--- src/rtl/store_narrower.sv ---
// Narrows a 32-bit register value to byte/halfword/word and writes it
// little-endian, one byte at a time, to a valid/ready byte-wide memory port.
module store_narrower #(
  parameter int ADDR_W = 32
) (
  input  logic              clk,
  input  logic              rst,
  input  logic              start,
  input  logic [ADDR_W-1:0] addr,
  input  logic [31:0]       data,
  input  logic [1:0]        size,
  output logic              busy,
  output logic              done,
  output logic              err,
  output logic              overflow,
  output logic              mem_we,
  output logic [ADDR_W-1:0] mem_addr,
  output logic [7:0]        mem_wdata,
  input  logic              mem_ready
);

  typedef enum logic [1:0] {IDLE, CHECK, WRITE, DONE} state_t;

  state_t            state, next_state;
  logic [ADDR_W-1:0] addr_q;
  logic [31:0]       data_q;
  logic [1:0]        size_q;
  logic [1:0]        k;
  logic [1:0]        last_k;
  logic              bad;
  logic              ovf;

  // Request properties are derived from the latched copy, so they stay
  // constant for the whole store regardless of what the inputs do.
  always_comb begin
    last_k = 2'd3;
    bad    = 1'b0;
    ovf    = 1'b0;
    case (size_q)
      2'b00: begin
        last_k = 2'd0;
        ovf    = !((&data_q[31:7]) || !(|data_q[31:7]));
      end
      2'b01: begin
        last_k = 2'd1;
        bad    = addr_q[0];
        ovf    = !((&data_q[31:15]) || !(|data_q[31:15]));
      end
      2'b10: begin
        last_k = 2'd3;
        bad    = (addr_q[1:0] != 2'b00);
      end
      default: begin
        last_k = 2'd3;
        bad    = 1'b1;
      end
    endcase
  end

  always_ff @(posedge clk) begin
    if (rst) begin
      state  <= IDLE;
      addr_q <= '0;
      data_q <= '0;
      size_q <= '0;
      k      <= '0;
    end else begin
      state <= next_state;
      if (state == IDLE && start) begin
        addr_q <= addr;
        data_q <= data;
        size_q <= size;
      end
      if (state == CHECK)
        k <= '0;
      else if (state == WRITE && mem_ready)
        k <= k + 2'd1;
    end
  end

  always_comb begin
    next_state = state;
    case (state)
      IDLE:    if (start) next_state = CHECK;
      CHECK:   next_state = bad ? DONE : WRITE;
      WRITE:   if (mem_ready && k == last_k) next_state = DONE;
      DONE:    next_state = IDLE;
      default: next_state = IDLE;
    endcase
  end

  // Memory outputs are forced to zero outside WRITE so the port is quiet when idle.
  always_comb begin
    busy      = (state == CHECK) || (state == WRITE);
    done      = (state == DONE);
    err       = (state == DONE) && bad;
    overflow  = (state == DONE) && ovf;
    mem_we    = (state == WRITE);
    mem_addr  = '0;
    mem_wdata = '0;
    if (state == WRITE) begin
      mem_addr  = addr_q + {{(ADDR_W-2){1'b0}}, k};
      mem_wdata = data_q[{k, 3'b000} +: 8];
    end
  end

endmodule
--- config.mk ---
export PLATFORM = ihp-sg13g2
export DESIGN_NAME = store_narrower
export DESIGN_NICKNAME = d
export VERILOG_FILES = /design/src/rtl/store_narrower.sv
export SDC_FILE = /design/constraint.sdc
export NUM_CORES = 1
export LEC_CHECK = 0
export BUFFER_PORTS_ARGS = -buffer_cell sg13g2_buf_2
export CAP_MARGIN = 40
export CORE_MARGIN = 20
export CORE_UTILIZATION = 30
export DETAILED_ROUTE_END_ITERATION = 12
export PLACE_DENSITY = 0.55
export SYNTH_ARGS = -nofsm -noshare
export SYNTH_HDL_FRONTEND = slang
export SYNTH_SLANG_ARGS = --single-unit
--- constraint.sdc ---
create_clock -name clk -period 1 [get_ports clk]
set_input_delay 0.05 -clock clk [delete_from_list [all_inputs] [get_ports clk]]
set_output_delay 0.05 -clock clk [all_outputs]
set_load 0.02 [all_outputs]
Word-level counts from Yosys, hierarchy flattened
Cells that the tools add are included.

Register bits: 70. Input port bits: 70. Output and inout port bits: 45. Word-level logic and storage cells: 46.

Add/sub/neg operators: 2. Equal/unequal tests: 8. Shifts and indexed selects: 1. Muxes and demuxes: 9. Reductions and logical operators: 21.

Operator list (count): adder 32 x 2 -> 32 bit (1); 2-to-1 mux 32 bit (1); indexed part select 32 x 6 -> 8 bit (1); AND reduction 25 bit (1); OR reduction 25 bit (1); AND reduction 17 bit (1); OR reduction 17 bit (1); 2-to-1 mux 8 bit (1); case mux 2 bit (4 select lines) (1); == test 2 bit (second input constant) (3); logical AND 1 bit (5); == test 2 x 1 -> 1 bit (second input constant) (2); zero test 1 bit (4); zero test 2 bit (2); 2-to-1 mux 2 bit (2); case mux 2 bit (2 select lines) (1); logical OR 1 bit (3); case mux 1 bit (3 select lines) (1); adder 2 x 1 -> 2 bit (second input constant) (1); == test 2 bit (1); inequality test 2 x 1 -> 1 bit (second input constant) (1); inequality test 2 bit (second input constant) (1); case mux 1 bit (2 select lines) (1); AND reduction 2 bit (1); other kinds (3) (3).

Longest topological paths before layout
Gate-level depths: netlist (run 1).

Depth after elaboration: 6. Gate-level depth with buffers: 8. Gate-level depth less buffers: 5.

Worst setup path before layout (run 1)
No wires, ideal clock.

Path kind: register to output. Start point: register k[0]. End point: output port mem_addr[29]. Arrival time: 1.114 ns. Data required time: 0.950 ns. Setup slack: -0.164 ns. Cell stages (with the launch flop): 9. Buffers on the path: 3. Path through: dfrbpq_1 -> buf_8 -> a22oi_1 -> buf_4 -> or4_1 -> buf_4 -> nor4_2 -> xnor2_1 -> nor2_1.

Cells in the longest elaborated chain, start to end: 2.

Ends and longest elaborated chain: start: declaration (RTL line 28) `logic [1:0] k;`; start signal: assignment (RTL line 77) `k <= k + 2'd1;`; adder 32 x 2 -> 32 bit (RTL line 102) `mem_addr = addr_q + {{(ADDR_W-2){1'b0}}, k};`; 2-to-1 mux 32 bit (RTL line 101) `if (state == WRITE) begin`; end: declaration (RTL line 17) `output logic [ADDR_W-1:0] mem_addr,`.

Every way passes these cells.

Worst setup path after layout (run 1)
Start point: register addr_q[5]. End point: output port mem_addr[23].

Cells in the longest elaborated chain, start to end: 2.

Ends and longest elaborated chain: start: declaration (RTL line 25) `logic [ADDR_W-1:0] addr_q;`; start signal: assignment (RTL line 70) `addr_q <= addr;`; adder 32 x 2 -> 32 bit (RTL line 102); 2-to-1 mux 32 bit (RTL line 101).

Every way passes these cells.

==> metrics list, run 1 <==
- RSZ-0062 raised after global routing: yes
- Fraction of layout cells with a size suffix above 1: 33.89%
- In this run the power density over the cells is 671.6 nW/µm².
- The final hold violation count was 0.
- Fin area: 13290 µm²
- Entering global routing, the biggest net connects 17 pins.
- In the final routing, the length of wire on Metal2 measures 11.48 mm.
- Area of the die: 39830 µm²
- Slack of the worst reg-to-reg path: 0.04 ns
- The analysis attributes to cell leakage a power of 830.0 nW.
- Worst-Margin Slew: 0.1926 ns
- Drt total wl: 20.69 mm
* Cells taking the most area after synthesis: sg13g2_dfrbpq_1 (45%), sg13g2_nand2_1 (14%), sg13g2_a21oi_1 (8.4%)
- 115 I/O pins were placed.
- The checks that failed: fanout limit, setup timing.
- STA puts the critical path data arrival time at 1.49 ns.
- During tapcell insertion the tool placed 0 well taps.
* Count of clock tree sinks: 70
* Average detailed-routed wire length per instance: 23.22 µm
- The flow ran to the end, but the final reports show violations.
* Starting density of the core: 30.94%
- Compared with the post-synthesis result, the final layout area differs by 73.88%.
* Number of max-fanout violations in the final report: 1
* Total GRT Usage: 6.756%
- Total gr overflow: 0
- After synthesis, flip-flops and latches occupy 44.88% of the total area.
- Routability Congestion: 0.5411
- At the end of the flow, the number of nets in the layout was 948.
* Final period utilization: 154.3%
* Top fanout value on the critical path: 6
- Metal3 Wirelength: 8.911 mm
- Number of instances in the synthesized netlist: 507
- Primary flip-flop cell chosen by synthesis mapping: sg13g2_dfrbpq_1
- The number of cells on the worst reg-to-reg path is 7.
* Max Fclk: 648.1 MHz
- Clock buffer depth: 2
* Pins Over Slew Limit: 0
- Synthesized-area fraction occupied by xor and xnor cells: 6.079%
* Inserted Clock Buffers: 17
- The first global-routing pass estimated 30.57 mm of wire.
* Path class of the lowest-slack min-delay path: in2reg
- DR vias: 4445
- The cell sitting at the root of the clock tree is a sg13g2_buf_8.
* Sort of element at the end of the critical path: output pin
- From left edge to right edge, the die measures 199.6 µm.
- Clock edge transition at the registers on the reported setup and hold paths: 0.03 ns
* VDD IR-drop max: 0.01108 V
- Critical path class: reg2out
- TritonCTS built the clock tree.
- In this run the tightest slew margin relative to its limit is 92.32%.
* Synthesized-area fraction occupied by and/or/nand/nor cells: 29.59%
* Area of the core: 24700 µm²
* Standard-cell rows: 41
- Half-perimeter wire length of the detailed placement result: 15.84 mm
* Wire length on Metal4: 297 µm
* Number of antenna-violating nets in the routed design: 0
- The synthesized netlist devotes 9.877% of its cell area to compound gates.
- Number of H-tree levels: 4
- STA classifies the critical path startpoint as a flop.
- Count of routing violations after the opening detailed-route iteration: 171
* Share of the synthesized area in the top cell type: 44.88%
- Final critical delay including setup and external delays: 1.543 ns
* Antenna violations before repair: 0
* Height of the die: 199.6 µm
* Ratio of routed vias to standard cells: 4.989
- Synth cell count leaders: sg13g2_nand2_1 (149), sg13g2_a21oi_1 (71), sg13g2_dfrbpq_1 (70)
- The worst register-to-register path ends at data_q[14].
* MaxCap Viol Count: 0
- Dominant combinational cell family by area after synthesis: simple AND/OR/NAND/NOR gates
- In this run the cell area of the synthesized design comes to 7640 µm².
* Proportion of synthesized area in mux cells: 3.990%
- For this run, the number of Yosys warnings is 1.
- The worst register-to-register path begins at state[0].
- Clock latency at the later pin of the worst-skew pair: 0.30 ns
- Slack of the critical path: -0.5430 ns
- Overall power after layout: 8.922 mW
- For this run, design rule violations remaining after detail routing come to 0.
* Cell area after placement: 10050 µm²
- Vias in the first global route: 4654
* Number of inserted diodes: 0
- Averaged over all synthesized cells, the footprint is 15.07 µm².
- Cell accounting for the most synthesized area: sg13g2_dfrbpq_1
- Yosys cell types: 30
* Most frequent cell after synthesis: sg13g2_nand2_1
* Setup crit start: addr_q[5]
- Setup violations remaining at the end of the flow were counted as 41.
- The first detailed-routing pass took 7 iterations.
- STA puts the critical path data required time at 0.95 ns.
- Counting flops and latches in the post-synthesis netlist gives 70.
- Final clock skew: 0.006202 ns
- Count of port buffers added during placement: 114
- Following the worst setup path forward leads to its endpoint at mem_addr[23].
[worst max-delay path, cell delays in order, from the launching register on]
cell             delay [ns]
sg13g2_dfrbpq_2        0.19
sg13g2_nand4_1         0.15
sg13g2_or4_1           0.26
sg13g2_buf_8           0.10
sg13g2_buf_8           0.07
sg13g2_nor4_2          0.15
sg13g2_xnor2_1         0.11
sg13g2_nor2_2          0.08
sg13g2_buf_8           0.09
[power by group]
part / switching (mW) / internal, mW
logic: 0.590 / 0.717
registers: 0.0928 / 4.05
clock network: 1.00 / 2.48
total: 1.68 / 7.24
[metrics by stage]
step	util (%)	worst slack, ns	hold WS [ns]	cells	setup TNS [ns]
after floorplan	-	-0.08583	0.1558	576	-0.6347
after global placement	40.65	-0.2173	0.2216	772	-4.024
after detailed placement	40.68	-0.2604	0.2267	773	-4.615
after CTS	51.26	-0.5971	0.03274	880	-15.81
after global routing	53.79	-0.6466	0.06710	891	-18.62
final	53.79	-0.5430	0.05140	891	-14.61
[sequential cells by signal (all words and copies together) (netlist names)]
register and flops:
addr_q 32, state 2, k 2, size_q 2, data_q 32
[cell usage in the layout (no fill, tap or decap), types with 2 or more instances in the layout]
master / n
sg13g2_a22oi_1: 4
sg13g2_nand2_2: 28
sg13g2_nor2b_1: 2
sg13g2_dlygate4sd3_1: 67
sg13g2_dfrbpq_2: 13
sg13g2_buf_16: 19
sg13g2_and2_1: 11
sg13g2_buf_8: 57
sg13g2_nor2_1: 16
sg13g2_nand3_1: 11
sg13g2_o21ai_1: 3
sg13g2_buf_1: 87
sg13g2_nor4_1: 2
sg13g2_a21oi_2: 18
sg13g2_nor2_2: 25
sg13g2_tiehi: 70
sg13g2_a21o_1: 2
sg13g2_dfrbpq_1: 57
sg13g2_mux4_1: 8
sg13g2_nor4_2: 14
sg13g2_inv_1: 16
sg13g2_nor3_2: 4
sg13g2_buf_4: 12
sg13g2_a21oi_1: 53
sg13g2_and4_1: 2
sg13g2_nand4_1: 12
sg13g2_xor2_1: 14
sg13g2_buf_2: 104
sg13g2_nand2_1: 121
sg13g2_nand2b_1: 4
sg13g2_xnor2_1: 18
sg13g2_nor3_1: 2
sg13g2_and2_2: 5
sg13g2_and3_1: 3
[layout make-up]
cell class | instances | area, µm²
Sequential cell | 70 | 3453
Inverter | 7 | 43.55
Multi-Input combinational cell | 388 | 4177
Tie cell | 70 | 508.0
Clock inverter | 10 | 54.43
Fill cell | 1400 | 11410
Clock buffer | 22 | 785.6
Timing Repair Buffer | 324 | 4264
[worst min-delay path by stage]
stage                     depth (start not counted)         end  slack, ns  startpoint
after floorplan                                   2   addr_q[0]       0.16     addr[0]
after global placement                            3   data_q[4]       0.22     data[4]
after detailed placement                          3  data_q[14]       0.23    data[14]
after CTS                                         4        k[1]       0.03   mem_ready
after global routing                              4        k[1]       0.07   mem_ready
final                                             4        k[1]       0.05   mem_ready
[logic make-up (layout without fill, tap and decap cells)]
| kind of cell | after synthesis | after routing |
|---|---|---|
| AOI/OAI and AO/OA | 81 | 81 |
| buffers and inverters | 48 | 363 |
| and+or+nand+nor | 267 | 267 |
| other | 1 | 70 |
| muxes | 8 | 8 |
| DFF | 70 | 70 |
| xor gates and xnor gates | 32 | 32 |
[per-layer routing]
| metal | up-vias | part of all wire, % | GRT usage [%] |
|---|---|---|---|
| Metal4 | 0 | 1.4 | 0.06736 |
| Metal2 | 1938 | 55 | 16.86 |
| Metal3 | 58 | 43 | 10.76 |
| Metal1 | 2449 | - | - |
| Metal5 | - | 0 | 0 |
[timing repair]
action | 4_1_cts | 5_1_grt
gates resized for setup | 79 | 95
cloned | 0 | 0
pin swaps | 32 | 31
hold buffers | 67 | 0
endpoints found under the hold margin | 69 | 0
setup buffers | 8 | 15
endpoints found under the setup margin | 45 | 98
No activity file was read; power rests on OpenSTA's default activity.
==> run 2: changes to the inputs <==
--- a/config.mk
+++ b/config.mk
@@ -10,7 +10,7 @@
 export CORE_MARGIN = 20
 export CORE_UTILIZATION = 30
 export DETAILED_ROUTE_END_ITERATION = 12
-export PLACE_DENSITY = 0.55
+export PLACE_DENSITY = 0.54
 export SYNTH_ARGS = -nofsm -noshare
 export SYNTH_HDL_FRONTEND = slang
 export SYNTH_SLANG_ARGS = --single-unit
==> constraint.sdc (replaced) <==
create_clock -name clk -period 2 [get_ports clk]
set_input_delay 0.1 -clock clk [delete_from_list [all_inputs] [get_ports clk]]
set_output_delay 0.1 -clock clk [all_outputs]
set_load 0.02 [all_outputs]
==> run 2 against run 1 <==
  * The run ends with fanout limit unresolved
  * Non-clock buffer count down 95
  * Routed wire length fell by 11%
  * Register-to-register slack improved by 0.65 ns
  * Critical path depth shrank 1
  * Sequential cell count unchanged
  * Count of clock-buffer cells in the layout down 5
  * Core utilization fell by 9.0 points
  * Die area unchanged
  * Power fell by 53%
  * Global-route usage shrank 0.48 points
  * Clock skew increased by 0.0076 ns
  * First-iteration DRC count is 7.0% lower
==> metrics list, run 2 (synthesis results as in run 1) <==
* Routability Congestion: 0.5352 (-1.1%)
* Ratio of routed vias to standard cells: 5.157 (+3.4%)
- The number of antenna violations at the first check in global routing is 0 (unchanged).
- Worst reg2reg endpoint: addr_q[11]
* Height of the die: 199.6 µm (unchanged)
- The internal portion of total power came to 3.454 mW (-52%).
- VDD IR-drop max: 0.007435 V (-33%)
- The overall die width came to 199.6 µm (unchanged).
- Sort of element at the end of the critical path: output pin
* Psw: 0.7765 mW (-54%)
* Count of port buffers added during placement: 114 (unchanged)
- The total grt overflow is 0 (unchanged).
* Path class of the lowest-slack min-delay path: in2reg
* Detailed-router iteration count before antenna repair: 5 (-2)
- The checks that failed: fanout limit.
- Clock buffer depth: 2 (unchanged)
- The worst endpoint data arrival time came to 1.73 ns (+0.24 ns).
* Area of the die: 39830 µm² (unchanged)
- The depth of the CTS H-tree is 4 (unchanged).
* Switching share of total power: 18.35% (-0.51 points)
- Power per unit of standard cell area: 382.9 nW/µm² (-43%)
- Count of clock tree sinks: 70 (unchanged)
- Half-perimeter wire length of the detailed placement result: 14.64 mm (-7.6%)
- Final period utilization: 91.72%
- Total GRT Usage: 6.275% (-0.48 points)
- The worst register-to-register path begins at state[0].
- The clock slew at the register clock pins of the worst setup and hold paths was 0.03 ns (about the same).
* Slack of the worst reg-to-reg path: 0.69 ns (+0.65 ns)
* Pin count of the biggest net entering global routing: 17 (unchanged)
* Average detailed-routed wire length per instance: 23.35 µm (+0.59%)
- The number of setup buffers added after CTS was 0 (-8).
* Max Fclk: 545.2 MHz
- Worst relative slew slack: 84.35% (-8.0 points)
- Total negative slack: 0 ns (+14.61 ns)
- Overall power after layout: 4.232 mW (-53%)
- The share of power burned in registers came to 49.2% (+2.8 points).
* Drt total wl: 18.47 mm (-11%)
* Critical path class: reg2out
* Count of buffering cells on the critical path with inverters included: 2 (-1)
* Area of the core: 24700 µm² (unchanged)
- The clock share of power is 40.3% (+1.3 points).
* Tapcell count: 0 (unchanged)
- The antenna violation net count after detailed routing came to 0 (unchanged).
* Area delta synth->final: 44.64%
* Leakage: 915.3 nW (+10%)
- Inserted Clock Buffers: 17 (unchanged)
- TritonCTS built the clock tree.
- Starting density of the core: 30.94% (unchanged)
- Total of endpoints with negative setup slack in the final report: 0 (-100%)
* Commonest non-fill, non-tap cell in the layout: sg13g2_nand2_1
* Cells on Worst Hold Path: 4 (unchanged)
* Final design utilization: 44.75% (-9.0 points)
- The worst stage delay on the critical path was 0.32 ns (+0.06 ns).
- Worst-Margin Slew: 0.3925 ns (+0.1999 ns)
- On the critical path the largest part of the delay comes from simple AND/OR/NAND/NOR gates.
- Biggest registers after layout: addr_q x32, data_q x32
- The post-CTS resize count was 0 (-100%).
* Count of routing violations after the opening detailed-route iteration: 159 (-7.0%)
- Top fanout value on the critical path: 8 (+2)
- The portion of total power attributed to combinational logic came to 10.4% (-4.2 points).
- The worst hold path begins at mem_ready.
- Post-Route Hold Slack: 0.1040 ns (+0.05264 ns)
- The DRC violations left is 0 (unchanged).
- The largest individual stage delay along the critical path comes from the cell sg13g2_or4_1.
* Worst Reg2Reg Path Length in Cells: 6 (-1)
- Required time of the critical path: 1.90 ns (+0.95 ns)
- Root cell of the clock tree: sg13g2_buf_8
- Launching element type of the critical path: flop
* Num ports: 115 (unchanged)
- The final cell count without fillers came to 791 (-11%).
- The via count of the first global-routing pass is 4451 (-4.4%).
- The wire length of the first global-routing pass came to 28.57 mm (-6.5%).
- The number of placed instances with taps included was 696 (-10%).
- Outcome: finished, violations left
- The total count of max-transition violations in the final report is 0 (unchanged).
- Number of hold buffers added after CTS: 68 (+1.5%)
- Final-stage net count: 853 (-10%)
* Hold violation count in the final report: 0 (unchanged)
* RSZ-0062 raised after global routing: no
- MaxCap Viol Count: 0 (unchanged)
- Final critical delay including setup and external delays: 1.834 ns
- The total vias in the final route came to 4079 (-8.2%).
- Number of inserted diodes: 0 (unchanged)
- The path with the worst hold slack has its endpoint at state[0].
- Number of max-fanout violations in the final report: 1 (unchanged)
* Standard-cell rows: 41 (unchanged)
- In the layout the commonest cells are sg13g2_nand2_1 (149), sg13g2_buf_2 (115), sg13g2_a21oi_1 (71), sg13g2_dfrbpq_1 (70), sg13g2_tiehi (70).
- Final clock skew: 0.01377 ns (+0.007570 ns)
- Fraction of layout cells with a size suffix above 1: 17.83% (-16 points)
* Cells along the critical path: a22oi_1, or4_1, buf_1, nor4_2, xnor2_1, nor2_1, buf_2
- The clock latency of the later-clocked register in the worst-skew pair came to 0.30 ns (about the same).
## run 2: worst max-delay path by stage
stage / start / end / slack [ns] / cells after the start
floorplan: k[0] / mem_addr[29] / 0.79 / 8
global placement: addr_q[0] / mem_addr[31] / 0.52 / 7
detailed placement: addr_q[0] / mem_addr[28] / 0.47 / 7
CTS: addr_q[0] / mem_addr[28] / 0.14 / 7
global route: addr_q[0] / mem_addr[30] / 0.02 / 7
finish: addr_q[0] / mem_addr[28] / 0.17 / 7
## run 2: final cells by class
cell class	instances	area, µm²
Fill cell	1535	13650
Multi-Input combinational cell	388	3785
Sequential cell	70	3429
Timing Repair Buffer	229	2488
Clock buffer	17	749.3
Tie cell	70	508.0
Clock inverter	10	54.43
Inverter	7	38.10
## run 2: worst register-to-register path: stages (launching register included)
cell and delay (ns):
sg13g2_dfrbpq_1 0.19, sg13g2_nor2_1 0.09, sg13g2_nand2_1 0.21, sg13g2_buf_1 0.18
sg13g2_nand2_1 0.06, sg13g2_a21oi_1 0.06, sg13g2_dlygate4sd3_1 0.38
## run 2: metal layers
metal / routed length (µm) / vias up / GRT usage (%)
Metal5: 0 / - / 0
Metal4: 225 / 0 / 0
Metal3: 8502 / 56 / 10.53
Metal2: 9743 / 1779 / 15.04
Metal1: - / 2244 / -
## run 2: power groups by stage
stage	clock network [mW]	registers, mW	logic, mW
2_1_floorplan	0	2.07	0.243
3_3_place_gp	0	2.10	0.358
3_5_place_dp	0	2.10	0.362
4_1_cts	1.74	2.08	0.446
5_1_grt	1.80	2.09	0.492
6_report	1.71	2.08	0.441
## run 2: metrics by stage
step | worst slack [ns] | cell area (µm²)
after floorplan | 0.7858 | 8141
after global placement | 0.5241 | 9137
after detailed placement | 0.4686 | 9137
after CTS | 0.1404 | 11050
after global routing | 0.01778 | 11050
final | 0.1656 | 11050
==> run 3: changes to the inputs <==
--- a/config.mk
+++ b/config.mk
@@ -8,9 +8,10 @@
 export BUFFER_PORTS_ARGS = -buffer_cell sg13g2_buf_2
 export CAP_MARGIN = 40
 export CORE_MARGIN = 20
-export CORE_UTILIZATION = 30
+export CORE_UTILIZATION = 35
 export DETAILED_ROUTE_END_ITERATION = 12
-export PLACE_DENSITY = 0.54
+export PLACE_DENSITY_LB_ADDON = 0.1
+export SETUP_SLACK_MARGIN = 0.15
 export SYNTH_ARGS = -nofsm -noshare
 export SYNTH_HDL_FRONTEND = slang
 export SYNTH_SLANG_ARGS = --single-unit
==> run 3 against run 2 <==
  * The run still ends with fanout limit unresolved
  * Worst hold slack got worse by 0.094 ns
  * Sequential power about the same
  * Global-route usage rose by 0.90 points
  * Critical path type unchanged
  * Critical endpoint unchanged
  * Worst setup slack gained 0.12 ns
  * Count of clock-buffer cells in the layout unchanged
  * Final cell count rose by 1.0%
  * Combinational power shrank 1%
==> metrics list, run 3 (synthesis results as in run 1) <==
- Routability Congestion: 0.5469 (+2.2%)
- Pin count of the biggest net entering global routing: 17 (unchanged)
- Worst path most repeated cell: sg13g2_buf_2
- Starting density of the core: 36.10% (+5.2 points)
* Number of antenna-violating nets in the routed design: 0 (unchanged)
* Highest-count cells in the layout ignoring fill and taps: sg13g2_nand2_1 (149), sg13g2_buf_2 (115), sg13g2_a21oi_1 (71), sg13g2_dfrbpq_1 (70), sg13g2_tiehi (70)
- The worst register-to-register path ends at addr_q[1].
- The worst stage delay on the critical path came to 0.27 ns (-0.05 ns).
* Area occupied by registers: 3429 µm² (unchanged)
- Tapcell count: 0 (unchanged)
* Fillers: 1242 (-19%)
* Clock buffer depth: 2 (unchanged)
* Slack of the worst reg-to-reg path: 0.57 ns (-0.12 ns)
- Die Width: 187.8 µm (-5.9%)
- The final critical-path required period was 1.713 ns (-0.1215 ns).
- Final clock skew: 0.003065 ns (-0.01071 ns)
- The maximum fanout along the worst path came to 8 (unchanged).
* DR vias: 4165 (+2.1%)
- The depth of the CTS H-tree came to 4 (unchanged).
- Count of clock tree sinks: 70 (unchanged)
* TritonCTS clock tree: built
- The clock slew at the register clock pins of the worst setup and hold paths was 0.03 ns (about the same).
- Max Fclk: 583.8 MHz (+7.1%)
- The all-layer global routing usage came to 7.171% (+0.90 points).
- The maximum ir drop on the vdd rail came to 0.02049 V (+180%).
- Count of port buffers added during placement: 114 (unchanged)
- The library cell used most frequently in the layout, excluding fill and tap cells, is sg13g2_nand2_1.
- Cells along the critical path: nand4_1, buf_2, or4_1, buf_4, nor4_2, xnor2_1, nor2_1, buf_2
- Worst-Margin Slew: 0.4036 ns (+0.01110 ns)
- The placed wire-length estimate was 14.34 mm (-2.1%).
* Biggest registers after layout: addr_q x32, data_q x32
* Library cell contributing the largest single delay on the critical path: sg13g2_or4_1
- Height of the die: 187.8 µm (-5.9%)
* Leakage: 695.0 nW (-24%)
- Worst Reg2Reg Path Length in Cells: 6 (unchanged)
- Average detailed-routed wire length per instance: 22.97 µm (-1.6%)
* Post-detailed-route DRC marker count: 0 (unchanged)
- The overall die area is 35250 µm² (-12%).
- Num ports: 115 (unchanged)
- The final hold violation count came to 0 (unchanged).
- Drt total wl: 18.35 mm (-0.64%)
- Failing checks: fanout limit
- Power per unit of standard cell area: 380.6 nW/µm² (-0.61%)
- The detailed-routing iteration count for the pre-antenna-repair pass is 4 (-1).
- Cells on Worst Hold Path: 3 (-1)
* Wire length of the first global-routing pass: 29.20 mm (+2.2%)
- The cell row count was 38 (-7.3%).
* Final period utilization: 85.64% (-6.1 points)
- Critical path class: reg2out
- Compared with the post-synthesis result, the final layout area differs by 45.55%.
- The first-iteration detailed-routing DRC count is 173 (+8.8%).
- The max-fanout violation count was 1 (unchanged).
- The clock latency of the later-clocked register in the worst-skew pair was 0.29 ns (about the same).
* Antenna violations before repair: 0 (unchanged)
- STA classifies the critical path startpoint as a flop.
- Total of endpoints with negative setup slack in the final report: 0 (unchanged)
* Metal3 Wirelength: 7.945 mm (-6.6%)
- Total gr overflow: 0 (unchanged)
- The cell sitting at the root of the clock tree is a sg13g2_buf_8.
* Data arrival time at the worst-slack endpoint: 1.61 ns (-0.12 ns)
- Path class of the lowest-slack min-delay path: in2reg
* Ratio of routed vias to standard cells: 5.213 (+1.1%)
- Required time of the critical path: 1.90 ns (about the same)
- Hold wc startpoint: data[12]
- The final-layout setup total negative slack was 0 ns (unchanged).
- The total count of max-transition violations in the final report is 0 (unchanged).
- STA classifies the critical path endpoint as an output pin.
* MaxCap Viol Count: 0 (unchanged)
- The net count reported at finish was 861 (+0.94%).
- Number of inserted diodes: 0 (unchanged)
- The flow ran to the end, but the final reports show violations.
* Non-filler cells, final: 799 (+1.0%)
* Hold-critical path endpoint: data_q[12]
- Placed Cells: 696 (unchanged)
* Multi-input combinational cell area: 3785 µm² (unchanged)
- The number of buffers created by CTS is 17 (unchanged).
- In this run the critical register-to-register path is launched from state[0].
- The routed length on Metal2 came to 10.10 mm (+3.7%).
- The wire length on Metal4 was 300 µm (+33%).
- Area of the core: 21170 µm² (-14%)
- Fraction of layout cells with a size suffix above 1: 18.15% (+0.32 points)
* Vias in the first global route: 4537 (+1.9%)
* Worst relative slew slack: 83.91% (-0.44 points)
- Setup repair after global routing left no endpoint under its margin.
==> run 3: critical path: cells and delay by family, from the launching register on <==
family / cells / cell delay, ns
DFF: 1 / 0.23
and+or+nand+nor: 4 / 0.61
buffers and inverters: 3 / 0.35
xor gates and xnor gates: 1 / 0.13
==> run 3: worst max-delay path by stage <==
stage               slack (ns)  startpoint      endpoint  cells past startpoint
detailed placement        0.45   addr_q[0]  mem_addr[28]                      7
finish                    0.29   addr_q[2]  mem_addr[28]                      8
global placement          0.52   addr_q[0]  mem_addr[31]                      7
CTS                       0.19   addr_q[0]  mem_addr[28]                      7
floorplan                 0.79        k[0]  mem_addr[29]                      8
global route              0.17   addr_q[2]  mem_addr[27]                      8
==> run 3: repair_timing <==
item	4_1_cts	5_1_grt
endpoints found under the hold margin	64	0
pin swaps	0	6
setup buffers	0	11
endpoints found under the setup margin	7	14
hold buffers	65	0
gates resized for setup	1	1
==> run 3: area by class of cell <==
class	instances	area share (%)
repair buffers	237	22.99
tie cells	70	4.568
inverters	7	0.3426
flip-flops and latches	70	30.84
clock buffers	17	6.738
multi-input cells	388	34.03
clock inverters	10	0.4895
==> run 3: metrics by stage <==
| step | setup WS (ns) | instance area [µm²] | hold WS (ns) | util [%] | total power, mW |
|---|---|---|---|---|---|
| 2_1_floorplan | 0.7858 | 8141 | 0.2058 | - | 2.315 |
| 3_3_place_gp | 0.5241 | 9136 | 0.2719 | 43.16 | 2.452 |
| 3_5_place_dp | 0.4535 | 9136 | 0.2755 | 43.16 | 2.459 |
| 4_1_cts | 0.1863 | 11000 | 0.007560 | 51.98 | 4.266 |
| 5_1_grt | 0.1676 | 11120 | 0.01127 | 52.54 | 4.388 |
| 6_report | 0.2871 | 11120 | 0.01021 | 52.54 | 4.232 |
==> run 3: layer usage <==
metal   share of wire [%]  track usage (%)
Metal5              0.011                0
Metal4                1.6           0.1892
Metal3                 43            11.15
Metal2                 55            18.17
==> run 3: where the power goes <==
part / switching, mW / internal [mW]
logic: 0.214 / 0.222
registers: 0.0654 / 2.02
clock network: 0.502 / 1.21
total: 0.781 / 3.45
